<file path="src/rtl/lcd_hex_writer.sv">
// lcd_hex_writer: HD44780 character LCD driver. After power-up and init it
// refreshes the screen forever with "A=hh" on line 1 and "D=hhhhhhhh" on
// line 2, taken from a snapshot of hex_in/data_in latched once per frame.
module lcd_hex_writer #(
  parameter int POWERUP_CYC = 750000,
  parameter int EN_CYC      = 25,
  parameter int CMD_CYC     = 2500,
  parameter int CLR_CYC     = 100000
) (
  input  logic        clk,
  input  logic        rst_n,
  input  logic [7:0]  hex_in,
  input  logic [31:0] data_in,
  output logic [7:0]  LCD_DATA,
  output logic        LCD_RS,
  output logic        LCD_RW,
  output logic        LCD_EN,
  output logic        LCD_ON,
  output logic        LCD_BLON,
  output logic        frame_done
);

  // Counter must hold the longest wait without wrapping.
  localparam int MAX_AB  = (POWERUP_CYC > CLR_CYC) ? POWERUP_CYC : CLR_CYC;
  localparam int MAX_CD  = (EN_CYC > CMD_CYC) ? EN_CYC : CMD_CYC;
  localparam int MAX_CYC = (MAX_AB > MAX_CD) ? MAX_AB : MAX_CD;
  localparam int CNT_W   = $clog2(MAX_CYC + 1);

  typedef enum logic [2:0] {
    S_PWRUP,
    S_SETUP,
    S_PULSE,
    S_HOLD,
    S_LATCH
  } state_t;

  state_t             state_q, state_d;
  logic [CNT_W-1:0]   cnt_q, cnt_d;
  logic [3:0]         idx_q, idx_d;
  logic               init_q, init_d;
  logic [7:0]         data_q, data_d;
  logic               rs_q, rs_d;
  logic               en_q, en_d;
  logic               done_q, done_d;
  logic [7:0]         hex_snap_q, hex_snap_d;
  logic [31:0]        val_snap_q, val_snap_d;
  logic [CNT_W-1:0]   hold_last;
  logic [8:0]         next_byte;

  // Hex nibble to upper-case ASCII.
  function automatic logic [7:0] nibble_ascii(input logic [3:0] n);
    if (n <= 4'd9) nibble_ascii = {4'h3, n};
    else           nibble_ascii = 8'h37 + {4'h0, n};
  endfunction

  // {RS, byte} for position idx of the init sequence or of a refresh frame.
  function automatic logic [8:0] byte_sel(input logic init, input logic [3:0] idx,
                                          input logic [7:0] hx, input logic [31:0] dv);
    logic [2:0]  sh;
    logic [31:0] t;
    sh = 3'(4'd15 - idx);
    t  = dv >> {sh, 2'b00};
    if (init) begin
      case (idx)
        4'd0:    byte_sel = {1'b0, 8'h38};
        4'd1:    byte_sel = {1'b0, 8'h0C};
        4'd2:    byte_sel = {1'b0, 8'h01};
        default: byte_sel = {1'b0, 8'h06};
      endcase
    end else begin
      case (idx)
        4'd0:    byte_sel = {1'b0, 8'h80};
        4'd1:    byte_sel = {1'b1, 8'h41};
        4'd2:    byte_sel = {1'b1, 8'h3D};
        4'd3:    byte_sel = {1'b1, nibble_ascii(hx[7:4])};
        4'd4:    byte_sel = {1'b1, nibble_ascii(hx[3:0])};
        4'd5:    byte_sel = {1'b0, 8'hC0};
        4'd6:    byte_sel = {1'b1, 8'h44};
        4'd7:    byte_sel = {1'b1, 8'h3D};
        default: byte_sel = {1'b1, nibble_ascii(t[3:0])};
      endcase
    end
  endfunction

  // Next-state, counter and output-register logic for the sequencer.
  always_comb begin
    state_d    = state_q;
    cnt_d      = cnt_q;
    idx_d      = idx_q;
    init_d     = init_q;
    data_d     = data_q;
    rs_d       = rs_q;
    done_d     = 1'b0;
    hex_snap_d = hex_snap_q;
    val_snap_d = val_snap_q;
    // The clear command needs the long settle time.
    hold_last  = (data_q == 8'h01 && !rs_q) ? CNT_W'(CLR_CYC - 1) : CNT_W'(CMD_CYC - 1);

    case (state_q)
      S_PWRUP: begin
        if (cnt_q == CNT_W'(POWERUP_CYC - 1)) begin
          state_d = S_SETUP;
          cnt_d   = '0;
          init_d  = 1'b1;
          idx_d   = 4'd0;
        end else begin
          cnt_d = cnt_q + CNT_W'(1);
        end
      end
      S_SETUP: begin
        state_d = S_PULSE;
        cnt_d   = '0;
      end
      S_PULSE: begin
        if (cnt_q == CNT_W'(EN_CYC - 1)) begin
          state_d = S_HOLD;
          cnt_d   = '0;
        end else begin
          cnt_d = cnt_q + CNT_W'(1);
        end
      end
      S_HOLD: begin
        if (cnt_q == hold_last) begin
          cnt_d = '0;
          if (init_q && idx_q == 4'd3) begin
            state_d = S_LATCH;
            init_d  = 1'b0;
          end else if (!init_q && idx_q == 4'd15) begin
            state_d = S_LATCH;
            done_d  = 1'b1;
          end else begin
            state_d = S_SETUP;
            idx_d   = idx_q + 4'd1;
          end
        end else begin
          cnt_d = cnt_q + CNT_W'(1);
        end
      end
      S_LATCH: begin
        // Snapshot once so every frame shows a consistent value.
        hex_snap_d = hex_in;
        val_snap_d = data_in;
        state_d    = S_SETUP;
        idx_d      = 4'd0;
        cnt_d      = '0;
      end
      default: begin
        state_d = S_PWRUP;
        cnt_d   = '0;
      end
    endcase

    next_byte = byte_sel(init_d, idx_d, hex_snap_q, val_snap_q);
    if (state_d == S_SETUP) begin
      rs_d   = next_byte[8];
      data_d = next_byte[7:0];
    end
    en_d = (state_d == S_PULSE);
  end

  // Sequencer state and registered LCD outputs.
  always_ff @(posedge clk) begin
    if (!rst_n) begin
      state_q <= S_PWRUP;
      cnt_q   <= '0;
      idx_q   <= 4'd0;
      init_q  <= 1'b0;
      data_q  <= 8'h00;
      rs_q    <= 1'b0;
      en_q    <= 1'b0;
      done_q  <= 1'b0;
    end else begin
      state_q <= state_d;
      cnt_q   <= cnt_d;
      idx_q   <= idx_d;
      init_q  <= init_d;
      data_q  <= data_d;
      rs_q    <= rs_d;
      en_q    <= en_d;
      done_q  <= done_d;
    end
  end

  // Per-frame input snapshot; only meaningful after the first LATCH.
  always_ff @(posedge clk) begin
    hex_snap_q <= hex_snap_d;
    val_snap_q <= val_snap_d;
  end

  assign LCD_DATA   = data_q;
  assign LCD_RS     = rs_q;
  assign LCD_RW     = 1'b0;
  assign LCD_EN     = en_q;
  assign LCD_ON     = 1'b1;
  assign LCD_BLON   = 1'b1;
  assign frame_done = done_q;

endmodule

</file>
<file path="config.mk">
export PLATFORM = asap7
export DESIGN_NAME = lcd_hex_writer
export DESIGN_NICKNAME = d
export VERILOG_FILES = /design/src/rtl/lcd_hex_writer.sv
export SDC_FILE = /design/constraint.sdc
export NUM_CORES = 1
export LEC_CHECK = 0
export ABC_AREA = 1
export BUFFER_PORTS_ARGS = -buffer_cell BUFx2_ASAP7_75t_R
export CELL_PAD_IN_SITES_DETAIL_PLACEMENT = 0
export CELL_PAD_IN_SITES_GLOBAL_PLACEMENT = 1
export CORE_MARGIN = 2.5
export CORE_UTILIZATION = 40
export CORNER = TC
export CTS_CLUSTER_DIAMETER = 5
export DETAILED_ROUTE_END_ITERATION = 16
export HOLD_SLACK_MARGIN = 8.0
export PLACE_DENSITY_LB_ADDON = 0.08
export SLEW_MARGIN = 20
export SYNTH_ARGS = -nofsm -noshare
export SYNTH_HDL_FRONTEND = slang
export SYNTH_SLANG_ARGS = --single-unit
</file>
<file path="constraint.sdc">
# times in ps, capacitances in fF
create_clock -name clk -period 929 [get_ports clk]
set_input_delay 0 -clock clk [delete_from_list [all_inputs] [get_ports clk]]
set_output_delay 0 -clock clk [all_outputs]
set_load 1 [all_outputs]
</file>
# After elaboration in Yosys (flattened, before gate mapping)
# Index checks and enable logic that the tools add are counted.
[totals]
register_bits = 79
latch_bits = 0
mem_bits_rw = 0
mem_bits_ro = 0
inputBits = 42
out_inout_bits = 14
elab_cells = 78
memories = 0
[classes]
n_addsub = 6
mul = 0
n_div = 0
n_lt_le_gt_ge = 3
eq_ne = 19
n_shift = 1
mux = 27
n_bitwise = 3
reduce_logical = 9
[ops]
columns = ["operator", "count"]
rows = [
  ["9-bit case mux with 7 select lines", 1],
  ["20-bit 2-to-1 mux", 3],
  ["20-bit case mux with 3 select lines", 1],
  ["32-bit by 5-bit >> shifter with 4-bit output", 1],
  ["6-bit by 4-bit adder with 7-bit output (first input constant)", 3],
  ["7-bit 2-to-1 mux", 3],
  ["20-bit by 1-bit adder with 20-bit output (second input constant)", 1],
  ["20-bit by 17-bit == test with 1-bit output", 1],
  ["20-bit == test (second input constant)", 1],
  ["20-bit by 5-bit == test with 1-bit output (second input constant)", 1],
  ["6-bit case mux with 3 select lines", 1],
  ["17-bit 2-to-1 mux", 1],
  ["4-bit by 3-bit == test with 1-bit output (second input constant)", 4],
  ["4-bit 2-to-1 mux", 4],
  ["3-bit 2-to-1 mux", 5],
  ["3-bit case mux with 5 select lines", 1],
  ["4-bit by 2-bit == test with 1-bit output (second input constant)", 3],
  ["4-bit less-or-equal comparator (second input constant)", 3],
  ["4-bit case mux with 3 select lines", 1],
  ["3-bit by 2-bit == test with 1-bit output (second input constant)", 3],
  ["9-bit 2-to-1 mux", 1],
  ["8-bit by 1-bit == test with 1-bit output (second input constant)", 1],
  ["3-bit by 1-bit == test with 1-bit output (second input constant)", 2],
  ["4-bit by 1-bit adder with 4-bit output (second input constant)", 1],
  ["other kinds (13)", 21],
]

# Depth between registers and ports, before layout
# Gate-level depths: netlist of run 1.
[logic_depth]
word_depth = 12
depth_mapped = 22
depth_no_buf = 20

# Worst setup path before layout of run 1
# Ideal clock, no wire load.
[synth_timing]
path_type = "register to register"
from = "register cnt_q[0]"
to = "register data_q[6], in the netlist LCD_DATA[6]"
setup_ps = 21.6
t_arrival_ps = 422.8
t_required_ps = 907.4
setup_slack_ps = 484.6
path_stages_with_launch = 19
path_buffers = 1
synth_period_minus_slack_ps = 444.4
cell_sequence = "DFFHQNx1 > NOR2x2 > NAND2x2 > NOR2x1 > AND3x1 > NAND2x1 > NOR3x1 > INVx1 > OAI21x1 > AOI21x1 > BUFx6f > OAI21x1 > AOI21x1 > NOR2x2 > AOI21x1 > NOR2x1 > INVx2 > NAND3x1 > AOI21x1"
[synth_via]
elab_chain_cells = 9
word_cells_on_any_way = 30
classes_between = "add/sub (2); order compare (1); eq/ne (11); shift (1); mux (13); reduce/logical (2)"
[synth_rtl]
columns = ["item", "line", "text"]
rows = [
  ["from (decl)", "38", "logic [CNT_W-1:0] cnt_q, cnt_d;"],
  ["from (signal assigned)", "174", "cnt_q <= cnt_d;"],
  ["20-bit by 17-bit == test with 1-bit output / 20-bit == test (equally long branches)", "123, 101", ""],
  ["4-bit 2-to-1 mux, on equally long branches", "123, 101", ""],
  ["4-bit case mux with 3 select lines", "99", "case (state_q)"],
  ["3-bit subtractor", "61", "sh = 3'(4'd15 - idx);"],
  ["32-bit by 5-bit >> shifter with 4-bit output", "62", "t = dv >> {sh, 2'b00};"],
  ["6-bit by 4-bit adder with 7-bit output / 4-bit less-or-equal comparator (equally long branches)", "53, 52", ""],
  ["7-bit 2-to-1 mux", "52", "if (n <= 4'd9) nibble_ascii = {4'h3, n};"],
  ["9-bit case mux with 7 select lines", "71", "case (idx)"],
  ["9-bit 2-to-1 mux", "63", "if (init) begin"],
  ["to (signal assigned)", "177", "data_q <= data_d;"],
  ["to (decl)", "41", "logic [7:0] data_q, data_d;"],
]
# Several ways; a longest one is shown, not always the timed one.
# A chain may end at the register's enable or synchronous reset.

# Worst setup path in the final report of run 1
[layout_timing]
from = "register cnt_q[0]"
to = "register data_q[5], in the netlist LCD_DATA[5]"
# The elaborated chain is that of the path after synthesis.

==> results of run 1 <==
-- registers in the layout (all words and copies together), names as in the netlist, 3 cells and up --
name	cells
val_snap_q	32
cnt_q	20
hex_snap_q	8
LCD_DATA	7
idx_q	4
state_q	3
-- critical path, cell delays in order (launching register included) --
cell and delay, ps:
DFFHQNx1 77, NOR2x2 30, NAND2x2 20, NOR2x1 19, NAND3x1 21, INVx1 21
NAND3x2 22, OA21x2 77, AOI21x1 86, BUFx3 63, NAND2x2 24, INVx1 13
OAI21x1 14, AOI21x1 16, NOR2x1 25, AOI21x1 19, NOR2x1 17, INVx2 11
AO21x1 23, AOI21x1 12
-- layer usage --
metal  share of wire  routed length [microns]
M2              0.43                      692
M3              0.48                      783
M4             0.062                      101
M5             0.030                       49
M6                 0                        0
M7                 0                        0
-- where the power goes --
part	total [mW]	internal (mW)	switching, mW
combinational	0.0140	0.00953	0.00436
clock	0.0568	0.0213	0.0355
sequential	0.0996	0.0990	0.000548
-- cells by family (layout without fill, tap and decap cells) --
logic type | Yosys count | after routing | synth area share
DFF | 78 | 78 | 0.295
xor gates and xnor gates | 8 | 8 | 0.0167
AOI/OAI and AO/OA | 164 | 164 | 0.238
other | 2 | 3 | 0.00114
and+or+nand+nor | 274 | 274 | 0.351
buffers and inverters | 132 | 340 | 0.0980
-- cell type report --
type / count / share of cell area
clock buffer: 11 / 0.0111
clock inverter: 4 / 0.00305
inverter: 102 / 0.0487
multi-input combinational: 446 / 0.489
sequential: 78 / 0.238
tap: 100 / 0.0305
tie: 3 / 0.00137
timing repair buffer: 223 / 0.178
-- Yosys cell counts --
| library cell | instances |
|---|---|
| DFFHQNx1 | 78 |
| BUFx4f | 1 |
| AND2x4 | 2 |
| NAND2x2 | 7 |
| AOI21x1 | 46 |
| AND3x2 | 1 |
| AOI211x1 | 4 |
| AO32x1 | 1 |
| OA22x2 | 1 |
| BUFx3 | 6 |
| XOR2x2 | 8 |
| NOR2x1 | 54 |
| OR4x1 | 3 |
| BUFx6f | 8 |
| NAND3x1 | 10 |
| OR5x1 | 1 |
| AND5x1 | 2 |
| TIEHIx1 | 1 |
| OA211x2 | 2 |
| NOR3x1 | 12 |
| INVx3 | 2 |
| INVx2 | 9 |
| OR3x1 | 10 |
| NAND3x2 | 1 |
| BUFx2 | 15 |
| INVx1 | 91 |
| AO221x1 | 1 |
| AND2x2 | 26 |
| AO21x1 | 16 |
| AND4x1 | 7 |
| NOR2x2 | 9 |
| OAI21x1 | 47 |
| AND3x1 | 22 |
| AO22x1 | 1 |
| TIELOx1 | 1 |
| NAND2x1 | 107 |
| OA21x2 | 45 |
-- worst paths after layout --
path            endpoint  startpoint  depth (start not counted)
max          LCD_DATA[5]    cnt_q[0]                         19
min reg2reg    cnt_q[17]   cnt_q[17]                          1
max reg2reg  LCD_DATA[5]    cnt_q[0]                         19
min             idx_q[3]       rst_n                          5
==> flow_summary.ini, run 1 <==
[cts]
post-cts-setup-buffers = 0
clkTransAtPathRegs_ps = 25
holdBufCountCts = 161
cts_repair_resize_count = 0
cts_buffers = 9
htree_num_levels = 3
clock_latency_ps = 65
root_buffer = BUFx4
clock-sinks = 78
clockBufferDepth = 2
tritoncts = done

[layout]
seq_area_sq_um = 22.7
final_area_sq_um = 95.5
layout_common_cells = BUFx2 (218), NAND2x1 (107), INVx1 (91)
final_cells = 967
n_antenna_cell = 0
final_common_cell = BUFx2
nets = 905
nFillCells = 1026
drive_gt1_frac = 0.405
multi_input_area_sq_um = 46.7
final_util = 0.512
area_delta_synth_final_pct = 23.9

[outcome]
status = finished, final reports clean

[route]
drt_iter0_drc = 88
vias_per_cell = 6.00
via_count = 5804
wire_per_inst_microns = 1.68
dr.pass1.iters = 4
antenna_left = 0
drc_errors = 0
wl_mm = 1.63

[grt]
grt_pass1_vias = 5603
grt_use_m2 = 0.126
grt_pass1_wl_mm = 2.71
overflow = 0
busiest_layer = M2
grt_max_degree = 82
use_m3 = 0.113
track_usage = 0.0572
use_m4 = 0.0200

[logic_synthesis]
netlist_area_sq_um = 77.1
ys_ff_latch = 78
synth_top_cell_by_area = DFFHQNx1
netlist-cell-type-count = 37
synth_top_area_share = 0.295
ys_seq_area_frac = 0.295
syn_inst = 658
synth_warnings = 1
synthTopCellsByArea = DFFHQNx1 (30%), NAND2x1 (12%), OAI21x1 (7.1%)
avgSynthCellArea_sq_um = 0.117

[power]
ir_drop_v = 0.000560
p_leak_nw = 96.0
p_total_mw = 0.170
powerDensity_nw_per_um2 = 1780

[floorplan]
dieArea_sq_um = 356
core_area_sq_um = 187
die_w_microns = 18.9
io_pins = 56
die_h_microns = 18.9
num_rows = 50
initial_core_util = 0.413

[sta]
rsz0062_at_grt = no
max_slew_margin = 0.368
max_freq_ghz = 1.54
setup_tns_ps = 0
holdWs_ps = 18.6
worst_pin_slew_ps = 202
fin_ws_ps = 279
setup_violations = 0
timing.final.hold_violations = 0
slew_violations = 0
fin_crit_ps = 650
skew_ps = 3.98
post-route-period-util = 0.699

[worst_setup_path]
cp_data_required_time_ps = 979
crit_fanout = 23
reg2reg_slack_ps = 279
cp-start-kind = flop
cp-end-kind = flop
crit_type = flop to flop
cp_data_arrival_time_ps = 699

[placement]
place_congestion = 0.540
place_inst = 785
placedInstanceArea_sq_um = 81.4
place_hpwl_mm = 1.22
io_buffers = 52
place_ws_ps = 300

[job]
max-cap-violations = 0

[worst_hold_path]
hold_path.class = input port to flop
(Power assumes the default switching activity.)
==> inputs of run 2 (changes only) <==
==> constraint.sdc (replaced) <==
# times in ps, capacitances in fF
create_clock -name clk -period 610 [get_ports clk]
set_input_delay 0 -clock clk [delete_from_list [all_inputs] [get_ports clk]]
set_output_delay 0 -clock clk [all_outputs]
set_load 1 [all_outputs]
==> run 2 against run 1 <==
Against the previous run:
- cell count is 0.21% lower
- critical path type unchanged
- critical path depth fell by 4
- largest power group unchanged
- critical endpoint unchanged
- flip-flop and latch count unchanged
- hold slack got worse by 0.80 ps
- via count increased by 0.78%
==> flow_summary.ini, run 2 (synthesis results as in run 1) <==
[route]
m3_length_microns = 807
wire_per_inst_microns = 1.70
drc_errors = 0
routed-wl-m4_microns = 103
wl_mm = 1.64
antenna_left = 0
dr.pass1.iters = 3
vias_per_cell = 6.06
highest_layer = M5
via_count = 5849
wl_m2_microns = 677
drt_iter0_drc = 105

[worst_setup_path]
crit_start = cnt_q[16]
cp_data_arrival_time_ps = 587
reg2reg_slack_ps = 73
crit_path_max_incr_delay_ps = 87
path_cells = INVx1 > AOI21x1 > NOR2x1 > NAND3x1 > OAI21x1 > AOI21x1 > BUFx3 > INVx1 > NOR2x1 > AND2x2 > INVx1 > OA22x2 > AND2x2 > AO21x1 > AOI21x1
cp-end-kind = flop
critPathTopFamily = buffers and inverters
cp_num_buf_inv = 4
crit_cells = 15
crit_end = LCD_DATA[5]
ff2ff_path_depth = 15
crit_path_top_delay_cell = DFFHQNx1
crit_type = flop to flop
r2r_start = cnt_q[16]
reg2reg_to = LCD_DATA[5]
cp-start-kind = flop
cp_data_required_time_ps = 660
crit_fanout = 31

[sta]
holdWs_ps = 17.8
slew_violations = 0
rsz0062_at_grt = no
worst_pin_slew_ps = 237
timing.final.hold_violations = 0
setup_tns_ps = 0
setup_violations = 0
fin_crit_ps = 537
post-route-period-util = 0.881
skew_ps = 3.56
max_freq_ghz = 1.86
max_slew_margin = 0.260

[cts]
clockBufferDepth = 2
clock-sinks = 78
clock_latency_ps = 64
tritoncts = done
post-cts-setup-buffers = 0
root_buffer = BUFx4
htree_num_levels = 3
clkTransAtPathRegs_ps = 25
cts_buffers = 9

[grt]
grt_pass1_wl_mm = 2.73
track_usage = 0.0574
grt_pass1_vias = 5767
overflow = 0
grt_max_degree = 63

[layout]
n_antenna_cell = 0
nFillCells = 1022
layout_common_cells = BUFx2 (216), NAND2x1 (107), INVx1 (91)
final_common_cell = BUFx2
nets = 904
final_area_sq_um = 95.5
reg_top3 = val_snap_q: 32 flops, cnt_q: 20 flops, hex_snap_q: 8 flops
top_register = val_snap_q
largest_register_ff_count = 32
drive_gt1_frac = 0.403
final_util = 0.512
area_delta_synth_final_pct = 23.9

[power]
p_leak_nw = 94.8
swShare = 0.210
switching_power_mw = 0.0616
ir_drop_v = 0.00151
powerDensity_nw_per_um2 = 3070
comb_power_share = 0.073
pwr-share-seq = 0.518
pwr-share-clk = 0.410
internal-power_mw = 0.231

[placement]
placedInstanceArea_sq_um = 81.4
io_buffers = 52
place_hpwl_mm = 1.23
place_congestion = 0.547

[floorplan]
die_h_microns = 18.9
core_area_sq_um = 187
dieArea_sq_um = 356
initial_core_util = 0.413
num_rows = 50
io_pins = 56
die_w_microns = 18.9

[worst_hold_path]
hold_path.class = input port to flop
hold_start = rst_n

[outcome]
status = finished, final reports clean

[job]
max-cap-violations = 0
## run 2: worst min-delay path by stage
| stage | slack, ps | depth (start not counted) | end |
|---|---|---|---|
| 2_1_floorplan | 7 | 1 | LCD_DATA[7] |
| 3_3_place_gp | 27 | 2 | hex_snap_q[2] |
| 3_5_place_dp | 27 | 2 | val_snap_q[6] |
| 4_1_cts | 4 | 5 | val_snap_q[19] |
| 5_1_grt | 14 | 5 | idx_q[3] |
| 6_report | 18 | 5 | idx_q[3] |
## run 2: through the flow
stage | setup slack, ps | instances | total power [mW]
after floorplan | 166 | 659 | 0.162
after global placement | 90.1 | 787 | 0.166
after detailed placement | 87.7 | 787 | 0.166
after CTS | 82.2 | 962 | 0.295
after global routing | 55.1 | 965 | 0.301
final | 72.8 | 965 | 0.293
## run 2: what timing repair did
action                                 CTS  global route
endpoints found under the hold margin   47             3
gates resized for setup                  0             0
hold buffers                           161             3
## run 2: per-layer routing
metal | GRT usage | vias up
M3 | 0.117 | 153
M7 | 0 | -
M6 | 0 | 0
M5 | 0.0189 | 0
M4 | 0.0188 | 40
M1 | - | 2506
M2 | 0.124 | 3150
## run 2: power groups by stage
| stage | clock (mW) | sequential (mW) | combinational (mW) |
|---|---|---|---|
| final | 0.120 | 0.152 | 0.0213 |
| after floorplan | 0 | 0.158 | 0.00353 |
| after CTS | 0.122 | 0.152 | 0.0207 |
| after global routing | 0.127 | 0.152 | 0.0224 |
| after global placement | 0 | 0.158 | 0.00813 |
| after detailed placement | 0 | 0.158 | 0.00809 |
## run 2: cell type report
cell class	count	area, sq um	area share
multi-input cells	446	46.7	0.489
flip-flops and latches	78	22.7	0.238
repair buffers	222	16.3	0.170
inverters	102	4.65	0.0487
well taps	100	2.92	0.0305
clock buffers	13	2.03	0.0212
tie cells	3	0.131	0.00137
clock inverters	1	0.0729	0.000763
## run 2: worst reg2reg max path: stages, from the launching register on
cell	delay (ps)
DFFHQNx1	87
INVx1	46
AOI21x1	39
NOR2x1	27
NAND3x1	19
OAI21x1	26
AOI21x1	20
BUFx3	62
INVx1	55
NOR2x1	26
AND2x2	28
INVx1	11
OA22x2	25
AND2x2	19
AO21x1	23
AOI21x1	12
==> inputs of run 3 (changes only) <==
--- a/config.mk
+++ b/config.mk
@@ -5,7 +5,6 @@
 export SDC_FILE = /design/constraint.sdc
 export NUM_CORES = 1
 export LEC_CHECK = 0
-export ABC_AREA = 1
 export BUFFER_PORTS_ARGS = -buffer_cell BUFx2_ASAP7_75t_R
 export CELL_PAD_IN_SITES_DETAIL_PLACEMENT = 0
 export CELL_PAD_IN_SITES_GLOBAL_PLACEMENT = 1
==> run 3 against run 2 <==
Against the previous run:
- register-to-register slack got worse by 12 ps
- maximum frequency down 2.2%
- first-iteration DRC count rose by 81%
- die area shrank 11%
- largest cell class unchanged
- utilization grew 2.0 points
- flip-flop and latch count stayed put
- critical path type unchanged
- clock skew grew 1.1 ps
==> flow_summary.ini, run 3 <==
[logic_synthesis]
ys_dominant_reg_cell = DFFHQNx1
netlist-cell-type-count = 41
synthTopCellsByArea = DFFHQNx1 (34%), AO21x1 (7.5%), NOR2x1 (7.3%)
ys_ff_latch = 78
async_reset_ff_frac = 0
synth_most_common_cell = DFFHQNx1
ys_seq_area_frac = 0.344
netlist_area_sq_um = 66.1
syn_inst = 535
synth_top_area_share = 0.344
synth_warnings = 1
synth_top_cell_by_area = DFFHQNx1
avgSynthCellArea_sq_um = 0.124
synthTopCellsByCount = DFFHQNx1 (78), AO21x1 (57), NOR2x1 (55), INVx1 (50), AND3x1 (34)

[layout]
drive_gt1_frac = 0.432
largest_register_ff_count = 32
nets = 773
final_common_cell = BUFx2
reg_top3 = val_snap_q: 32 flops, cnt_q: 20 flops, hex_snap_q: 8 flops
nFillCells = 810
layout_common_cells = BUFx2 (217), DFFHQNx1 (78), AO21x1 (57)
n_antenna_cell = 0
top_register = val_snap_q
area_delta_synth_final_pct = 27.9
final_cells = 828

[power]
internal-power_mw = 0.231
switching_power_mw = 0.0659
pwr-share-clk = 0.419
powerDensity_nw_per_um2 = 3520
pwr-share-seq = 0.511
comb_power_share = 0.070
swShare = 0.222
ir_drop_v = 0.00178
p_leak_nw = 84.8

[sta]
max_freq_ghz = 1.82
post-route-period-util = 0.900
fin_ws_ps = 60.8
rsz0062_at_grt = no
max_slew_margin = 0.389
timing.final.hold_violations = 0
setup_violations = 0
skew_ps = 4.67
setup_tns_ps = 0
slew_violations = 0
fin_crit_ps = 549
worst_pin_slew_ps = 195

[route]
vias_per_cell = 6.64
wl_mm = 1.55
m3_length_microns = 689
drt_iter0_drc = 190
antenna_left = 0
routed-wl-m4_microns = 133
wire_per_inst_microns = 1.87
dr.pass1.iters = 4
drc_errors = 0
via_count = 5499
wl_m2_microns = 670
highest_layer = M5

[floorplan]
die_w_microns = 17.9
dieArea_sq_um = 319
num_rows = 46
core_area_sq_um = 159
initial_core_util = 0.416
die_h_microns = 17.9
io_pins = 56

[placement]
place_hpwl_mm = 1.10
place_inst = 647
place_ws_ps = 65.4
io_buffers = 52
place_congestion = 0.553

[cts]
clock-sinks = 78
cts_repair_resize_count = 0
holdBufCountCts = 133
root_buffer = BUFx4
clockBufferDepth = 2
tritoncts = done
post-cts-setup-buffers = 0
clkTransAtPathRegs_ps = 26
cts_buffers = 9
htree_num_levels = 3
clock_latency_ps = 66

[grt]
grt_pass1_vias = 4973
grt_pass1_wl_mm = 2.40
overflow = 0
track_usage = 0.0569
grt_max_degree = 81

[outcome]
status = finished, final reports clean

[worst_setup_path]
crit_fanout = 8
cp_data_arrival_time_ps = 603
cp_data_required_time_ps = 663
reg2reg_to = cnt_q[19]
ff2ff_path_depth = 12
reg2reg_slack_ps = 61
cp-start-kind = flop
r2r_start = cnt_q[2]
cp-end-kind = flop
crit_type = flop to flop

[worst_hold_path]
hold_path.class = input port to flop
hold_depth = 6
hold_start = data_in[23]
whs_endpoint = val_snap_q[23]

[job]
max-cap-violations = 0
==> run 3: worst max-delay path, cell delays in order, from the launching register on <==
cell      delay, ps
DFFHQNx1         81
OR4x1            63
OR3x1            42
OR2x2            32
OR3x1            41
OR2x2            32
OR3x1            40
OR3x1            40
OR3x1            43
OR3x1            40
OR2x2            29
XOR2x2           34
AND2x4           18
==> run 3: power by group through the flow <==
stage                     logic (mW)  registers, mW  clock network (mW)
after floorplan              0.00465          0.158                   0
after global placement       0.00745          0.158                   0
after detailed placement     0.00740          0.159                   0
after CTS                     0.0172          0.152               0.126
after global routing          0.0218          0.152               0.130
final                         0.0208          0.152               0.124
==> run 3: worst max path at each step <==
stage | startpoint | endpoint | slack, ps | cells after the start
4_1_cts | cnt_q[2] | cnt_q[19] | 64 | 12
3_5_place_dp | cnt_q[2] | LCD_DATA[0] | 65 | 11
5_1_grt | cnt_q[2] | LCD_DATA[0] | 44 | 11
2_1_floorplan | cnt_q[2] | cnt_q[19] | 98 | 13
3_3_place_gp | cnt_q[2] | cnt_q[19] | 74 | 12
6_report | cnt_q[2] | cnt_q[19] | 61 | 12
==> run 3: metal layers <==
layer / GRT usage / vias to the layer above
M6: 0 / 0
M1: - / 2271
M7: 0 / -
M5: 0.0155 / 0
M2: 0.133 / 2942
M4: 0.0244 / 40
M3: 0.105 / 246
==> run 3: per-stage QoR <==
| stage | power [mW] | hold slack [ps] | utilization | area (sq um) |
|---|---|---|---|---|
| final | 0.297 | 19.1 | 0.532 | 84.5 |
| after global routing | 0.304 | 14.9 | 0.532 | 84.5 |
| after CTS | 0.295 | -0.879 | 0.517 | 82.2 |
| after detailed placement | 0.166 | 25.1 | 0.442 | 70.2 |
| after global placement | 0.166 | 24.9 | 0.442 | 70.2 |
| after floorplan | 0.162 | 7.86 | - | 66.1 |
==> run 3: area by class of cell <==
type                       instances  area (sq um)  share of cell area
multi-input combinational        370          38.4               0.455
clock inverter                     4         0.379             0.00449
tie                                3         0.131             0.00155
timing repair buffer             219          16.1               0.190
tap                               92          2.68              0.0317
sequential                        78          22.7               0.269
clock buffer                      12          1.91              0.0226
inverter                          50          2.19              0.0259
==> run 3: cells by family after synthesis <==
| kind of cell | Yosys count | synth area share |
|---|---|---|
| adder cells (fa/ha/maj) | 1 | 0.00199 |
| flip-flops | 78 | 0.344 |
| other | 2 | 0.00132 |
| XOR/XNOR | 9 | 0.0218 |
| buffers and inverters | 85 | 0.0732 |
| AND/OR/NAND/NOR | 229 | 0.322 |
| AO/OA/AOI/OAI | 131 | 0.236 |
